**config.mk**
```make
export PLATFORM = ihp-sg13g2
export DESIGN_NAME = aes_inv_round_ctrl_flat
export DESIGN_NICKNAME = d
export VERILOG_FILES = /design/src/rtl/aes_pkg.sv /design/src/rtl/aes_inv_round_ctrl_if.sv /design/src/rtl/aes_round_beat_cnt.sv /design/src/rtl/aes_inv_round_ctrl.sv /design/src/flat_wrapper.sv
export SDC_FILE = /design/constraint.sdc
export NUM_CORES = 1
export LEC_CHECK = 0
export BUFFER_PORTS_ARGS = -buffer_cell sg13g2_buf_2
export CAP_MARGIN = 20
export CORE_AREA = 18 18 315 200
export DETAILED_ROUTE_END_ITERATION = 10
export DIE_AREA = 0 0 333 218
export PLACE_DENSITY = 0.56
export SETUP_SLACK_MARGIN = 0.5
export SLEW_MARGIN = 0
export SYNTH_ARGS = -nofsm -noshare
export SYNTH_HDL_FRONTEND = slang
export SYNTH_SLANG_ARGS = --single-unit
```
**constraint.sdc**
```tcl
create_clock -name clk -period 4.2 [get_ports clk]
set_clock_uncertainty 0.2 [all_clocks]
set_input_delay 1.05 -clock clk [delete_from_list [all_inputs] [get_ports clk]]
set_output_delay 1.05 -clock clk [all_outputs]
set_load 0.01 [all_outputs]
```
**src/rtl/aes_pkg.sv**
```systemverilog
// Shared definitions for the inverse AES round controller: mode encodings,
// round-count lookup and the controller state type.
package aes_pkg;

    localparam logic [1:0] MODE_AES128 = 2'b00;
    localparam logic [1:0] MODE_AES192 = 2'b01;
    localparam logic [1:0] MODE_AES256 = 2'b10;
    localparam logic [1:0] MODE_RSVD   = 2'b11;

    typedef enum logic [1:0] {
        ST_IDLE,
        ST_RUN,
        ST_WAIT_KEY,
        ST_DONE
    } ctrl_state_e;

    // Number of rounds (Nr) for a key-size mode; the reserved code never reaches here.
    function automatic logic [3:0] nr_of(input logic [1:0] mode);
        logic [3:0] nr;
        case (mode)
            MODE_AES128: nr = 4'd10;
            MODE_AES192: nr = 4'd12;
            default:     nr = 4'd14;
        endcase
        return nr;
    endfunction

endpackage

```
**src/rtl/aes_inv_round_ctrl_if.sv**
```systemverilog
// Host-side block interface of the inverse AES round controller:
// ciphertext in, plaintext out, each on a valid/ready handshake.
interface aes_inv_round_ctrl_if;

    logic         in_valid;
    logic         in_ready;
    logic [127:0] in_data;
    logic [1:0]   in_mode;
    logic         out_valid;
    logic         out_ready;
    logic [127:0] out_data;
    logic         mode_err;

    modport master (
        output in_valid, in_data, in_mode, out_ready,
        input  in_ready, out_valid, out_data, mode_err
    );

    modport slave (
        input  in_valid, in_data, in_mode, out_ready,
        output in_ready, out_valid, out_data, mode_err
    );

endinterface

```
**src/rtl/aes_round_beat_cnt.sv**
```systemverilog
// Beat/round counter for the byte-serial inverse round: beat wraps at BEATS-1,
// round advances on each wrap until it reaches the terminal round nr.
module aes_round_beat_cnt #(
    parameter int unsigned BEATS = 16
) (
    input  logic       clk,
    input  logic       rst_n,
    input  logic       clr,
    input  logic       en,
    input  logic [3:0] nr,
    output logic [3:0] beat,
    output logic [3:0] round,
    output logic       last_beat,
    output logic       last_round,
    output logic       round_done
);

    localparam logic [3:0] BEAT_MAX = 4'(BEATS - 1);

    assign last_beat  = (beat == BEAT_MAX);
    assign last_round = (round == nr);
    assign round_done = en & last_beat;

    always_ff @(posedge clk or negedge rst_n) begin
        if (!rst_n) begin
            beat  <= '0;
            round <= '0;
        end else if (clr) begin
            beat  <= '0;
            round <= '0;
        end else if (en) begin
            if (last_beat) begin
                beat <= '0;
                // round stays at nr on the final wrap; the controller leaves RUN there
                if (!last_round) begin
                    round <= round + 4'd1;
                end
            end else begin
                beat <= beat + 4'd1;
            end
        end
    end

endmodule

```
**src/rtl/aes_inv_round_ctrl.sv**
```systemverilog
// Sequencer for the byte-serial inverse AES round datapath; holds the round state.
// Optional AES_INV_CTRL_ABORT_EN adds an abort input that returns to IDLE.
module aes_inv_round_ctrl
    import aes_pkg::*;
#(
    parameter int unsigned BEATS  = 16,
    parameter int unsigned KIDX_W = 4
) (
    input  logic                 clk,
    input  logic                 rst_n,
    aes_inv_round_ctrl_if.slave  host,
    output logic [KIDX_W-1:0]    key_idx,
    input  logic                 key_valid,
    output logic [3:0]           dp_round,
    output logic [1:0]           dp_mode,
    output logic [3:0]           dp_width_sel,
    output logic [127:0]         dp_data_in,
    input  logic [127:0]         dp_data_out,
    output logic                 dp_en
`ifdef AES_INV_CTRL_ABORT_EN
    ,
    input  logic                 abort
`endif
);

    ctrl_state_e  state_q, state_d;
    logic [1:0]   mode_q;
    logic [127:0] data_q;
    logic         mode_err_q;

    logic         abort_w;
    logic         in_run;
    logic         active;
    logic         accept;
    logic         reject;
    logic [3:0]   nr;
    logic [3:0]   beat, round;
    logic [3:0]   key_diff;
    logic         last_beat, last_round, round_done;

`ifdef AES_INV_CTRL_ABORT_EN
    assign abort_w = abort;
`else
    assign abort_w = 1'b0;
`endif

    assign nr     = nr_of(mode_q);
    assign in_run = (state_q == ST_RUN) || (state_q == ST_WAIT_KEY);
    // abort outranks every other request in the same cycle
    assign active = in_run && key_valid && !abort_w;
    assign accept = (state_q == ST_IDLE) && host.in_valid && (host.in_mode != MODE_RSVD) && !abort_w;
    assign reject = (state_q == ST_IDLE) && host.in_valid && (host.in_mode == MODE_RSVD) && !abort_w;

    aes_round_beat_cnt #(
        .BEATS (BEATS)
    ) u_cnt (
        .clk        (clk),
        .rst_n      (rst_n),
        .clr        (accept | abort_w),
        .en         (active),
        .nr         (nr),
        .beat       (beat),
        .round      (round),
        .last_beat  (last_beat),
        .last_round (last_round),
        .round_done (round_done)
    );

    always_ff @(posedge clk or negedge rst_n) begin
        if (!rst_n) begin
            state_q <= ST_IDLE;
        end else begin
            state_q <= state_d;
        end
    end

    always_comb begin
        state_d = state_q;
        case (state_q)
            ST_IDLE: begin
                if (accept) state_d = ST_RUN;
            end
            ST_RUN, ST_WAIT_KEY: begin
                // a WAIT_KEY cycle that sees the key is itself an active beat
                if (!key_valid)                    state_d = ST_WAIT_KEY;
                else if (round_done && last_round) state_d = ST_DONE;
                else                               state_d = ST_RUN;
            end
            ST_DONE: begin
                if (host.out_ready) state_d = ST_IDLE;
            end
            default: state_d = ST_IDLE;
        endcase
        if (abort_w) state_d = ST_IDLE;
    end

    always_ff @(posedge clk or negedge rst_n) begin
        if (!rst_n) begin
            mode_q     <= MODE_AES128;
            data_q     <= '0;
            mode_err_q <= 1'b0;
        end else begin
            mode_err_q <= reject;
            if (accept) begin
                mode_q <= host.in_mode;
                data_q <= host.in_data;
            end else if (active && last_beat) begin
                data_q <= dp_data_out;
            end
        end
    end

    assign key_diff       = nr - round;
    assign key_idx        = KIDX_W'(key_diff);
    assign dp_round       = round;
    assign dp_width_sel   = beat;
    assign dp_mode        = mode_q;
    assign dp_data_in     = data_q;
    assign dp_en          = active;

    assign host.in_ready  = (state_q == ST_IDLE);
    assign host.out_valid = (state_q == ST_DONE);
    assign host.out_data  = data_q;
    assign host.mode_err  = mode_err_q;

endmodule
```
**src/flat_wrapper.sv**
```systemverilog
// flat-port wrapper written by rule: the top's interface ports become plain ports
module aes_inv_round_ctrl_flat import aes_pkg::*;
#(
    parameter int unsigned BEATS  = 16,
    parameter int unsigned KIDX_W = 4
)
  (clk, rst_n, key_idx, key_valid, dp_round, dp_mode, dp_width_sel, dp_data_in, dp_data_out, dp_en, host_in_valid, host_in_data, host_in_mode, host_out_ready, host_in_ready, host_out_valid, host_out_data, host_mode_err);
  aes_inv_round_ctrl_if host_i ();
  input  logic clk;
  input  logic rst_n;
  output logic [KIDX_W-1:0] key_idx;
  input  logic key_valid;
  output logic [3:0] dp_round;
  output logic [1:0] dp_mode;
  output logic [3:0] dp_width_sel;
  output logic [127:0] dp_data_in;
  input  logic [127:0] dp_data_out;
  output logic dp_en;
  input wire logic [$bits(host_i.in_valid)-1:0] host_in_valid;
  input wire logic [$bits(host_i.in_data)-1:0] host_in_data;
  input wire logic [$bits(host_i.in_mode)-1:0] host_in_mode;
  input wire logic [$bits(host_i.out_ready)-1:0] host_out_ready;
  output wire logic [$bits(host_i.in_ready)-1:0] host_in_ready;
  output wire logic [$bits(host_i.out_valid)-1:0] host_out_valid;
  output wire logic [$bits(host_i.out_data)-1:0] host_out_data;
  output wire logic [$bits(host_i.mode_err)-1:0] host_mode_err;
  assign host_i.in_valid = host_in_valid;
  assign host_i.in_data = host_in_data;
  assign host_i.in_mode = host_in_mode;
  assign host_i.out_ready = host_out_ready;
  assign host_in_ready = host_i.in_ready;
  assign host_out_valid = host_i.out_valid;
  assign host_out_data = host_i.out_data;
  assign host_mode_err = host_i.mode_err;
  aes_inv_round_ctrl #(.BEATS(BEATS), .KIDX_W(KIDX_W)) u_core (.clk(clk), .rst_n(rst_n), .host(host_i), .key_idx(key_idx), .key_valid(key_valid), .dp_round(dp_round), .dp_mode(dp_mode), .dp_width_sel(dp_width_sel), .dp_data_in(dp_data_in), .dp_data_out(dp_data_out), .dp_en(dp_en));
endmodule
```
==> results.sh, run 1 <==
export IMPL_status="finished, violations left"
export IMPL_failed_checks="fanout limit"
export IMPL_synthSimpleGateAreaFrac_pct=2.85
export IMPL_synth_compound_area_share_pct=0.853
export IMPL_core_area_um2=52700
export IMPL_syn_nets=893
export IMPL_wl_per_cell_um=36.9
export IMPL_io_pins=537
export IMPL_max_freq_mhz=378
export IMPL_cpMostUsedCell="buf_2"
export IMPL_tightest_slew_ns=0.442
export IMPL_wl_metal2_mm=21.2
export IMPL_worstPathRequired_ns=2.95
export IMPL_p_comb_share_pct=30.6
export IMPL_rsz0062_at_grt="false"
export IMPL_clkLatencyLatePin_ns=0.29
export IMPL_n_tap_cell=0
export IMPL_critPathTopFamily="buffers and inverters"
export IMPL_max_slew_margin_pct=82.4
export IMPL_drt_first_pass_iters=4
export IMPL_cts_root_buffer="buf_16"
export IMPL_crit_path_max_incr_delay_ns=0.11
export IMPL_holdBufCountCts=0
export IMPL_cellInternalPower_mw=5.78
export IMPL_clk_pin_slew_ns=0.02
export IMPL_yosys_warnings=1
export IMPL_synth_cells=630
export IMPL_crit_buf_inv=3
export IMPL_drc_errors=0
export IMPL_crit_path_end_kind="output pin"
export IMPL_tns_ns=0
export IMPL_start_util_pct=25.8
export IMPL_cts_buffers=49
export IMPL_leakage_nw=2230
export IMPL_switching_share_pct=25.2
export IMPL_crit_fanout=8
export IMPL_yosys_area_top_type="dfrbpq_1"
export IMPL_final_antenna_net_count=0
export IMPL_synth_area_um2=13600
export IMPL_grt_pass1_wl_mm=59.6
export IMPL_synth_top_cell_area_share_pct=50.7
export IMPL_yosysUniqueCellTypes=26
export IMPL_drv_cap=0
export IMPL_dpl_hpwl_mm=35.3
export IMPL_wl_mm=42.1
export IMPL_clockBufferDepth=3
export IMPL_synth_comb_area_leader="multiplexers"
export IMPL_numPortBuffers=536
export IMPL_grt_max_degree=17
export IMPL_dieArea_um2=72600
export IMPL_drtIter0Drc=220
export IMPL_nets=1391
export IMPL_track_usage_pct=7.39
export IMPL_ys_seq_elements=141
export IMPL_grt_overflow=0
export IMPL_die_y_um=218
export IMPL_cts_sinks=141
export IMPL_seq_power_share_pct=39.7
export IMPL_worst_ep_arrival_time_ns=1.40
export IMPL_ys_seq_area_share_pct=50.7
export IMPL_finalSetupViolCount=0
export IMPL_fin_crit_sh_pct=63.0
export IMPL_drive_gt1_share_pct=52.0
export IMPL_cts_resized_gates=0
export IMPL_cts_setup_buffers=0
export IMPL_cts_tree="built"
export IMPL_area_growth_syn_to_layout_pct=46.7
export IMPL_power_total_mw=7.73
export IMPL_wl_metal4_um=201
export IMPL_powerDensity_nw_per_um2=387
export IMPL_slew_violations=0
export IMPL_drv_fanout=1
export IMPL_p_sw_mw=1.95
export IMPL_synth_xor_area_share_pct=1.17
export IMPL_hold_viol_final=0
export IMPL_postLayoutCoreUtil_pct=37.9
export IMPL_hold_path_class="reg -> reg"
export IMPL_wl_metal3_mm=20.7
export IMPL_muxShareOfSynthArea_pct=34.1
export IMPL_crit_slowest_cell="nand2_1"
export IMPL_viasPerCell=5.31
export IMPL_cp_start_kind="input pin"
export IMPL_period_minus_slack_ns=2.65
export IMPL_die_x_um=333
export IMPL_synth_area_leaders="dfrbpq_1 (51%), mux2_1 (34%), buf_1 (7.9%), buf_8 (1.6%), xor2_1 (0.75%)"
export IMPL_num_vias=6050
export IMPL_gp_congestion=0.644
export IMPL_postSynthAreaPerCell_um2=21.6
export IMPL_ir_drop_uv=2050
export IMPL_num_antenna_cells=0
export IMPL_crit_chain="buf_2 > nand2_1 > inv_1 > buf_2"
export IMPL_critical_path_class="in -> out"
export IMPL_fp_row_count=47
export IMPL_timing_hold_ws_ns=0.177
export IMPL_nFillCells=3260
export IMPL_p_clk_share_pct=29.7
export IMPL_htree_levels=5
export IMPL_antenna_found_initial=0
export IMPL_grt_pass1_vias=7003
power groups by stage:
stage	combinational, mW	clock [mW]	sequential, mW
floorplan	1.27	0	3.08
global placement	2.39	0	3.08
detailed placement	2.39	0	3.08
CTS	2.40	2.32	3.08
global route	2.53	2.39	3.15
finish	2.37	2.29	3.07
synthesized netlist by cell type:
| cell | number |
|---|---|
| a21oi_1 | 5 |
| a221oi_1 | 1 |
| a22oi_1 | 1 |
| and2_1 | 3 |
| and3_1 | 1 |
| and4_1 | 1 |
| buf_1 | 148 |
| buf_4 | 6 |
| buf_8 | 9 |
| dfrbpq_1 | 141 |
| inv_1 | 4 |
| mux2_1 | 256 |
| nand2_1 | 4 |
| nand2b_1 | 2 |
| nand3_1 | 7 |
| nand3b_1 | 1 |
| nand4_1 | 3 |
| nor2_1 | 12 |
| nor2b_1 | 3 |
| nor3_1 | 2 |
| o21ai_1 | 5 |
| or2_1 | 2 |
| or3_1 | 1 |
| or4_1 | 1 |
| xnor2_1 | 4 |
| xor2_1 | 7 |
cells in the final DEF (no fill, tap or decap), types with 2 or more instances in the layout:
| cell type | netlist | layout |
|---|---|---|
| inv_1 | 4 | 17 |
| buf_2 | 0 | 541 |
| nand2_1 | 4 | 4 |
| dfrbpq_1 | 141 | 141 |
| o21ai_1 | 5 | 5 |
| nor3_1 | 2 | 2 |
| buf_16 | 0 | 49 |
| nor2b_1 | 3 | 3 |
| or2_1 | 2 | 2 |
| xor2_1 | 7 | 7 |
| nand2b_1 | 2 | 2 |
| xnor2_1 | 4 | 4 |
| nand4_1 | 3 | 3 |
| nor2_1 | 12 | 12 |
| mux2_1 | 256 | 256 |
| and2_1 | 3 | 3 |
| a21oi_1 | 5 | 5 |
| buf_1 | 148 | 67 |
| nand3_1 | 7 | 7 |
tightest hold or removal path: stages, from the launching register on:
cell and delay (ns):
dfrbpq_1 0.19, xor2_1 0.10, nor2_1 0.05
path summary, 6_finish.rpt:
kind,from,slack (ns),end,cells after the start
worst max-delay path,key_valid,1.55,dp_en,4
worst min-delay path,u_core.u_cnt.beat[3],0.18,u_core.u_cnt.beat[3],2
worst max register to register,u_core.state_q[0],2.20,u_core.dp_data_in[18],8
worst min register to register,u_core.u_cnt.beat[3],0.18,u_core.u_cnt.beat[3],2
max in group asynchronous,rst_n,2.11,u_core.dp_data_in[23],5
min in group asynchronous,rst_n,0.79,u_core.dp_data_in[101],1
per-layer routing:
layer,global-route usage (%),share of wire (%),vias to the layer above
Metal4,0,0.48,0
Metal1,-,-,3188
Metal2,16.4,50,2829
Metal3,13.4,49,33
Metal5,0,0,-
through the flow:
step,cell area [µm²],setup slack [ns],std cells
after global routing,20000,1.42,1139
after detailed placement,17700,1.40,1077
after CTS,20000,1.53,1139
final,20000,1.55,1139
after floorplan,13600,1.62,630
after global placement,17700,1.45,1077
sequential cells by signal, summed over array words and instances (netlist names):
signal                count
u_core.dp_data_in       128
u_core.u_cnt.beat         4
u_core.u_cnt.round        4
u_core.dp_mode            2
u_core.state_q            2
u_core.host.mode_err      1
layout make-up:
cell class / count / area (µm²) / area share [%]
timing repair buffer: 610 / 5430 / 27.2
clock buffer: 49 / 2220 / 11.1
multi-input combinational: 322 / 5310 / 26.6
clock inverter: 13 / 70.8 / 0.354
inverter: 4 / 21.8 / 0.109
sequential: 141 / 6910 / 34.6
logic make-up after synthesis:
family / count (synthesis)
muxes: 256
buffers and inverters: 167
DFF: 141
and+or+nand+nor: 43
AOI/OAI and AO/OA: 12
xor gates and xnor gates: 11
(Power assumes the default switching activity.)
==> run 2: changes to the inputs <==
--- a/config.mk
+++ b/config.mk
@@ -5,12 +5,13 @@
 export SDC_FILE = /design/constraint.sdc
 export NUM_CORES = 1
 export LEC_CHECK = 0
+export ABC_AREA = 1
 export BUFFER_PORTS_ARGS = -buffer_cell sg13g2_buf_2
 export CAP_MARGIN = 20
-export CORE_AREA = 18 18 315 200
+export CORE_AREA = 18 18 329 208
 export DETAILED_ROUTE_END_ITERATION = 10
-export DIE_AREA = 0 0 333 218
-export PLACE_DENSITY = 0.56
+export DIE_AREA = 0 0 347 226
+export PLACE_DENSITY = 0.55
 export SETUP_SLACK_MARGIN = 0.5
 export SLEW_MARGIN = 0
 export SYNTH_ARGS = -nofsm -noshare
==> constraint.sdc (replaced) <==
create_clock -name clk -period 2.6 [get_ports clk]
set_clock_uncertainty 0.2 [all_clocks]
set_input_delay 0.65 -clock clk [delete_from_list [all_inputs] [get_ports clk]]
set_output_delay 0.65 -clock clk [all_outputs]
set_load 0.01 [all_outputs]
==> results.sh, run 2 <==
export IMPL_pre_cts_slack_ns=0.514
export IMPL_nets=1718
export IMPL_antenna_found_initial=0
export IMPL_postSynthAreaPerCell_um2=16.2
export IMPL_grt_max_degree=17
export IMPL_wl_metal2_mm=21.1
export IMPL_rsz0062_at_grt="false"
export IMPL_final_common_cell="buf_2"
export IMPL_grt_pass1_vias=8351
export IMPL_num_antenna_cells=0
export IMPL_synth_flop_cell="dfrbpq_1"
export IMPL_die_x_um=347
export IMPL_failed_checks="fanout limit"
export IMPL_cts_tree="built"
export IMPL_numPortBuffers=536
export IMPL_setup_ws_ns=0.618
export IMPL_synthSimpleGateAreaFrac_pct=19.1
export IMPL_syn_nets=1189
export IMPL_drv_cap=0
export IMPL_cts_buffers=49
export IMPL_start_util_pct=25.5
export IMPL_powerDensity_nw_per_um2=598
export IMPL_ys_top_cells_by_count="dfrbpq_1 (141), buf_1 (130), o21ai_1 (130)"
export IMPL_synth_xor_area_share_pct=0.485
export IMPL_final_cells=1466
export IMPL_cts_root_buffer="buf_16"
export IMPL_dpl_hpwl_mm=36.2
export IMPL_startpoint="u_core.dp_mode[0]"
export IMPL_die_y_um=226
export IMPL_drt_first_pass_iters=4
export IMPL_crit_path_end_kind="output pin"
export IMPL_drv_fanout=1
export IMPL_ir_drop_uv=9130
export IMPL_drive_gt1_share_pct=52.9
export IMPL_synth_compound_area_share_pct=18.4
export IMPL_worstPathRequired_ns=1.75
export IMPL_hp_start="u_core.dp_data_in[31]"
export IMPL_critical_path_class="reg -> out"
export IMPL_finalSetupViolCount=0
export IMPL_drtIter0Drc=301
export IMPL_fp_row_count=50
export IMPL_hold_viol_final=0
export IMPL_layout_common_cells="buf_2 (557), dfrbpq_1 (136), o21ai_1 (130)"
export IMPL_drc_errors=0
export IMPL_fin_crit_sh_pct=76.2
export IMPL_track_usage_pct=6.93
export IMPL_slew_violations=0
export IMPL_tightest_slew_ns=0.243
export IMPL_n_tap_cell=0
export IMPL_crit_fanout=5
export IMPL_clockBufferDepth=3
export IMPL_synth_most_common_cell="dfrbpq_1"
export IMPL_clkLatencyLatePin_ns=0.29
export IMPL_final_antenna_net_count=0
export IMPL_synth_area_leaders="dfrbpq_1 (46%), o21ai_1 (7.9%), nand2b_1 (7.8%), a21oi_2 (6.8%), buf_1 (6.3%)"
export IMPL_wl_metal3_mm=21.7
export IMPL_grt_overflow=0
export IMPL_htree_levels=5
export IMPL_status="finished, violations left"
export IMPL_ys_seq_area_share_pct=46.1
export IMPL_synth_area_um2=15000
export IMPL_leakage_nw=2530
export IMPL_yosysUniqueCellTypes=27
export IMPL_cp_start_kind="flip-flop"
export IMPL_wl_per_cell_um=29.4
export IMPL_grt_pass1_wl_mm=62.3
export IMPL_period_minus_slack_ns=1.98
export IMPL_yosys_warnings=1
export IMPL_wl_metal4_um=226
export IMPL_synth_comb_area_leader="simple AND/OR/NAND/NOR gates"
export IMPL_holdBufCountCts=0
export IMPL_hold_path_class="reg -> reg"
export IMPL_core_area_um2=58700
export IMPL_reg2reg_from="u_core.state_q[0]"
export IMPL_io_pins=537
export IMPL_worst_ep_arrival_time_ns=1.13
export IMPL_muxShareOfSynthArea_pct=0.121
export IMPL_num_vias=7502
export IMPL_cts_sinks=141
export IMPL_placed_cells_incl_taps=1402
export IMPL_clk_pin_slew_ns=0.02
export IMPL_yosys_area_top_type="dfrbpq_1"
export IMPL_synth_top_cell_area_share_pct=46.1
export IMPL_max_slew_margin_pct=90.3
export IMPL_max_freq_mhz=505
export IMPL_area_growth_syn_to_layout_pct=40.3
export IMPL_ys_seq_elements=141
export IMPL_synth_cells=926
export IMPL_tns_ns=0
export IMPL_gp_congestion=0.643
export IMPL_wl_mm=43.1
export IMPL_viasPerCell=5.12
export IMPL_largest_reg_flops=128
export IMPL_dieArea_um2=78400
export IMPL_top_layer_used="Metal4"
## run 2: cells by family (layout without fill, tap and decap cells)
family,Yosys count,after routing
DFF,141,141
AOI/OAI and AO/OA,262,262
buffers and inverters,202,742
xor gates and xnor gates,5,5
and+or+nand+nor,315,315
muxes,1,1
## run 2: critical path, cell delays in order, from the launching register on
cell and delay [ns]:
dfrbpq_2 0.21, nor2_2 0.09, xnor2_1 0.13, nor2b_2 0.15, a21oi_1 0.05, xnor2_1 0.12, buf_2 0.11
## run 2: area by class of cell
cell class              instances  area [µm²]
clock buffers                  49        2220
clock inverters                13        70.8
fillers                      3775       37700
inverters                      11        68.9
multi-input cells             583        5720
flip-flops and latches        141        6920
repair buffers                669        6010
## run 2: per-stage QoR
stage / cell area, µm² / power [mW] / hold WS, ns / util [%]
2_1_floorplan: 15000 / 7.29 / 0.113 / -
3_3_place_gp: 18700 / 8.91 / 0.104 / 31.8
3_5_place_dp: 18700 / 8.94 / 0.109 / 31.8
4_1_cts: 21000 / 12.7 / 0.116 / 35.7
5_1_grt: 21000 / 13.2 / 0.128 / 35.8
6_report: 21000 / 12.6 / 0.114 / 35.8
## run 2: power by group
part	switching (mW)	internal, mW
Clock	0.950	2.74
Sequential	0.633	4.27
Combinational	2.11	1.87
Total	3.69	8.87
## run 2: repair_timing
action | CTS | global route
resized for setup | 1 | 6
setup endpoints to repair | 1 | 2
setup buffers | 1 | 1
pin swaps | 0 | 1
## run 2: metal layers
layer	up-vias	track usage, %
Metal1	4096	-
Metal5	-	0
Metal3	24	13.2
Metal2	3382	14.6
Metal4	0	0
## run 2: final timing paths
| kind | end | slack (ns) | depth (start not counted) |
|---|---|---|---|
| setup / recovery | key_idx[3] | 0.62 | 6 |
| hold / removal | u_core.dp_data_in[31] | 0.11 | 2 |
| setup reg to reg | u_core.dp_data_in[32] | 0.98 | 9 |
| hold reg to reg | u_core.dp_data_in[31] | 0.11 | 2 |
| max in group asynchronous | u_core.dp_data_in[44] | 1.16 | 4 |
| min in group asynchronous | u_core.dp_data_in[56] | 0.46 | 1 |
==> run 3: changes to the inputs <==
--- a/config.mk
+++ b/config.mk
@@ -11,7 +11,7 @@
 export CORE_AREA = 18 18 329 208
 export DETAILED_ROUTE_END_ITERATION = 10
 export DIE_AREA = 0 0 347 226
-export PLACE_DENSITY = 0.55
+export PLACE_DENSITY = 0.56
 export SETUP_SLACK_MARGIN = 0.5
 export SLEW_MARGIN = 0
 export SYNTH_ARGS = -nofsm -noshare
==> constraint.sdc (replaced) <==
create_clock -name clk -period 1.8 [get_ports clk]
set_clock_uncertainty 0.2 [all_clocks]
set_input_delay 0.45 -clock clk [delete_from_list [all_inputs] [get_ports clk]]
set_output_delay 0.45 -clock clk [all_outputs]
set_load 0.01 [all_outputs]
==> results.sh, run 3 (same netlist as run 2, synthesis figures left out) <==
export IMPL_status="finished, violations left"
export IMPL_failed_checks="fanout limit"
export IMPL_min_path_cells=2
export IMPL_finalSetupViolCount=0
export IMPL_grt_pass1_wl_mm=68.8
export IMPL_grtUsagemetal3_pct=12.8
export IMPL_viasPerCell=5.11
export IMPL_hold_path_class="reg -> reg"
export IMPL_nets=1924
export IMPL_crit_path_end_kind="output pin"
export IMPL_io_pins=537
export IMPL_track_usage_pct=7.64
export IMPL_fin_area_um2=30000
export IMPL_drt_first_pass_iters=4
export IMPL_drv_cap=0
export IMPL_rr_endpoint="u_core.u_cnt.round[0]"
export IMPL_final_antenna_net_count=0
export IMPL_crit_fanout=5
export IMPL_cp_start_kind="flip-flop"
export IMPL_grt_max_degree=17
export IMPL_hp_start="u_core.dp_data_in[54]"
export IMPL_regArea_um2=7140
export IMPL_drc_errors=0
export IMPL_worst_ep_arrival_time_ns=1.14
export IMPL_wl_mm=51.3
export IMPL_power_total_mw=24.8
export IMPL_dpl_hpwl_mm=37.3
export IMPL_layout_common_cells="buf_2 (426), buf_8 (167), buf_16 (163)"
export IMPL_clkLatencyLatePin_ns=0.29
export IMPL_timing_hold_ws_ns=0.0989
export IMPL_wl_per_cell_um=30.7
export IMPL_cts_buffers=49
export IMPL_reg2reg_depth=16
export IMPL_clk_pin_slew_ns=0.02
export IMPL_whs_endpoint="u_core.dp_data_in[54]"
export IMPL_nFillCells=3136
export IMPL_cts_tree="built"
export IMPL_placed_area_um2=19200
export IMPL_num_antenna_cells=0
export IMPL_drive_gt1_share_pct=69.6
export IMPL_multi_input_area_um2=6230
export IMPL_pre_cts_slack_ns=-0.0561
export IMPL_tightest_slew_ns=0.272
export IMPL_clockBufferDepth=3
export IMPL_numPortBuffers=536
export IMPL_slew_violations=0
export IMPL_die_y_um=226
export IMPL_final_cells=1672
export IMPL_fp_row_count=50
export IMPL_core_area_um2=58700
export IMPL_grt_overflow=0
export IMPL_final_common_cell="buf_2"
export IMPL_drtIter0Drc=491
export IMPL_num_vias=8549
export IMPL_area_growth_syn_to_layout_pct=101
export IMPL_die_x_um=347
export IMPL_use_metal2_pct=18.3
export IMPL_placed_cells_incl_taps=1425
export IMPL_ir_drop_uv=12400
export IMPL_holdBufCountCts=0
export IMPL_reg2reg_from="u_core.dp_mode[0]"
export IMPL_reg2reg_setup_slack_ns=0.04
export IMPL_critical_path_class="reg -> out"
export IMPL_max_freq_mhz=557
export IMPL_fin_crit_sh_pct=99.7
export IMPL_max_slew_margin_pct=89.1
export IMPL_grt_use_metal4_pct=0.0764
export IMPL_antenna_found_initial=0
export IMPL_dieArea_um2=78400
export IMPL_htree_levels=5
export IMPL_top_usage_layer="Metal2"
export IMPL_n_tap_cell=0
export IMPL_powerDensity_nw_per_um2=825
export IMPL_gp_congestion=0.624
export IMPL_largest_reg_flops=128
export IMPL_rsz0062_at_grt="true"
export IMPL_setup_ws_ns=0.00530
export IMPL_grt_pass1_vias=8872
export IMPL_period_minus_slack_ns=1.79
export IMPL_drv_fanout=1
export IMPL_cts_sinks=141
export IMPL_leakage_nw=2230
export IMPL_hold_viol_final=0
export IMPL_cts_root_buffer="buf_16"
export IMPL_start_util_pct=25.5
export IMPL_worstPathRequired_ns=1.15
==> run 3: final cells by class <==
type,instances,area share [%]
clock buffer,49,7.40
clock inverter,13,0.236
inverter,11,0.393
multi-input combinational,583,20.8
sequential,141,23.8
timing repair buffer,875,47.4
==> run 3: worst max-delay path, cell delays in order (launching register included) <==
cell and delay (ns):
dfrbpq_2 0.20, nor2_2 0.09, xnor2_1 0.11, nor2b_2 0.13, buf_2 0.09, a21oi_2 0.03, xnor2_1 0.10, buf_2 0.09
==> run 3: power by group <==
part	switching (mW)	internal, mW
registers	1.21	6.41
logic	4.19	7.60
clock network	1.39	3.96
total	6.79	18.0
==> run 3: per-layer routing <==
layer   share of wire [%]  wire (µm)
Metal5                  0          0
Metal2                 57      29000
Metal4                1.3        689
Metal3                 42      21600
==> run 3: worst max path at each step <==
stage	from	endpoint
floorplan	host_in_valid	u_core.dp_data_in[10]
global placement	host_in_valid	u_core.dp_data_in[58]
detailed placement	host_in_valid	u_core.dp_data_in[118]
CTS	u_core.dp_mode[0]	key_idx[3]
global route	u_core.dp_mode[1]	key_idx[3]
finish	u_core.dp_mode[0]	key_idx[3]
==> run 3: stage by stage <==
step	util (%)	TNS (ns)
global route	51.1	-0.644
CTS	44.6	0
global placement	32.7	0
finish	51.1	0
floorplan	-	0
detailed placement	32.7	-0.329
==> run 3: timing repair <==
action                                  in CTS  in global routing
gates resized for setup                    443                302
setup buffers                              100                 85
endpoints found under the setup margin     277                340
pin swaps                                   78                 91
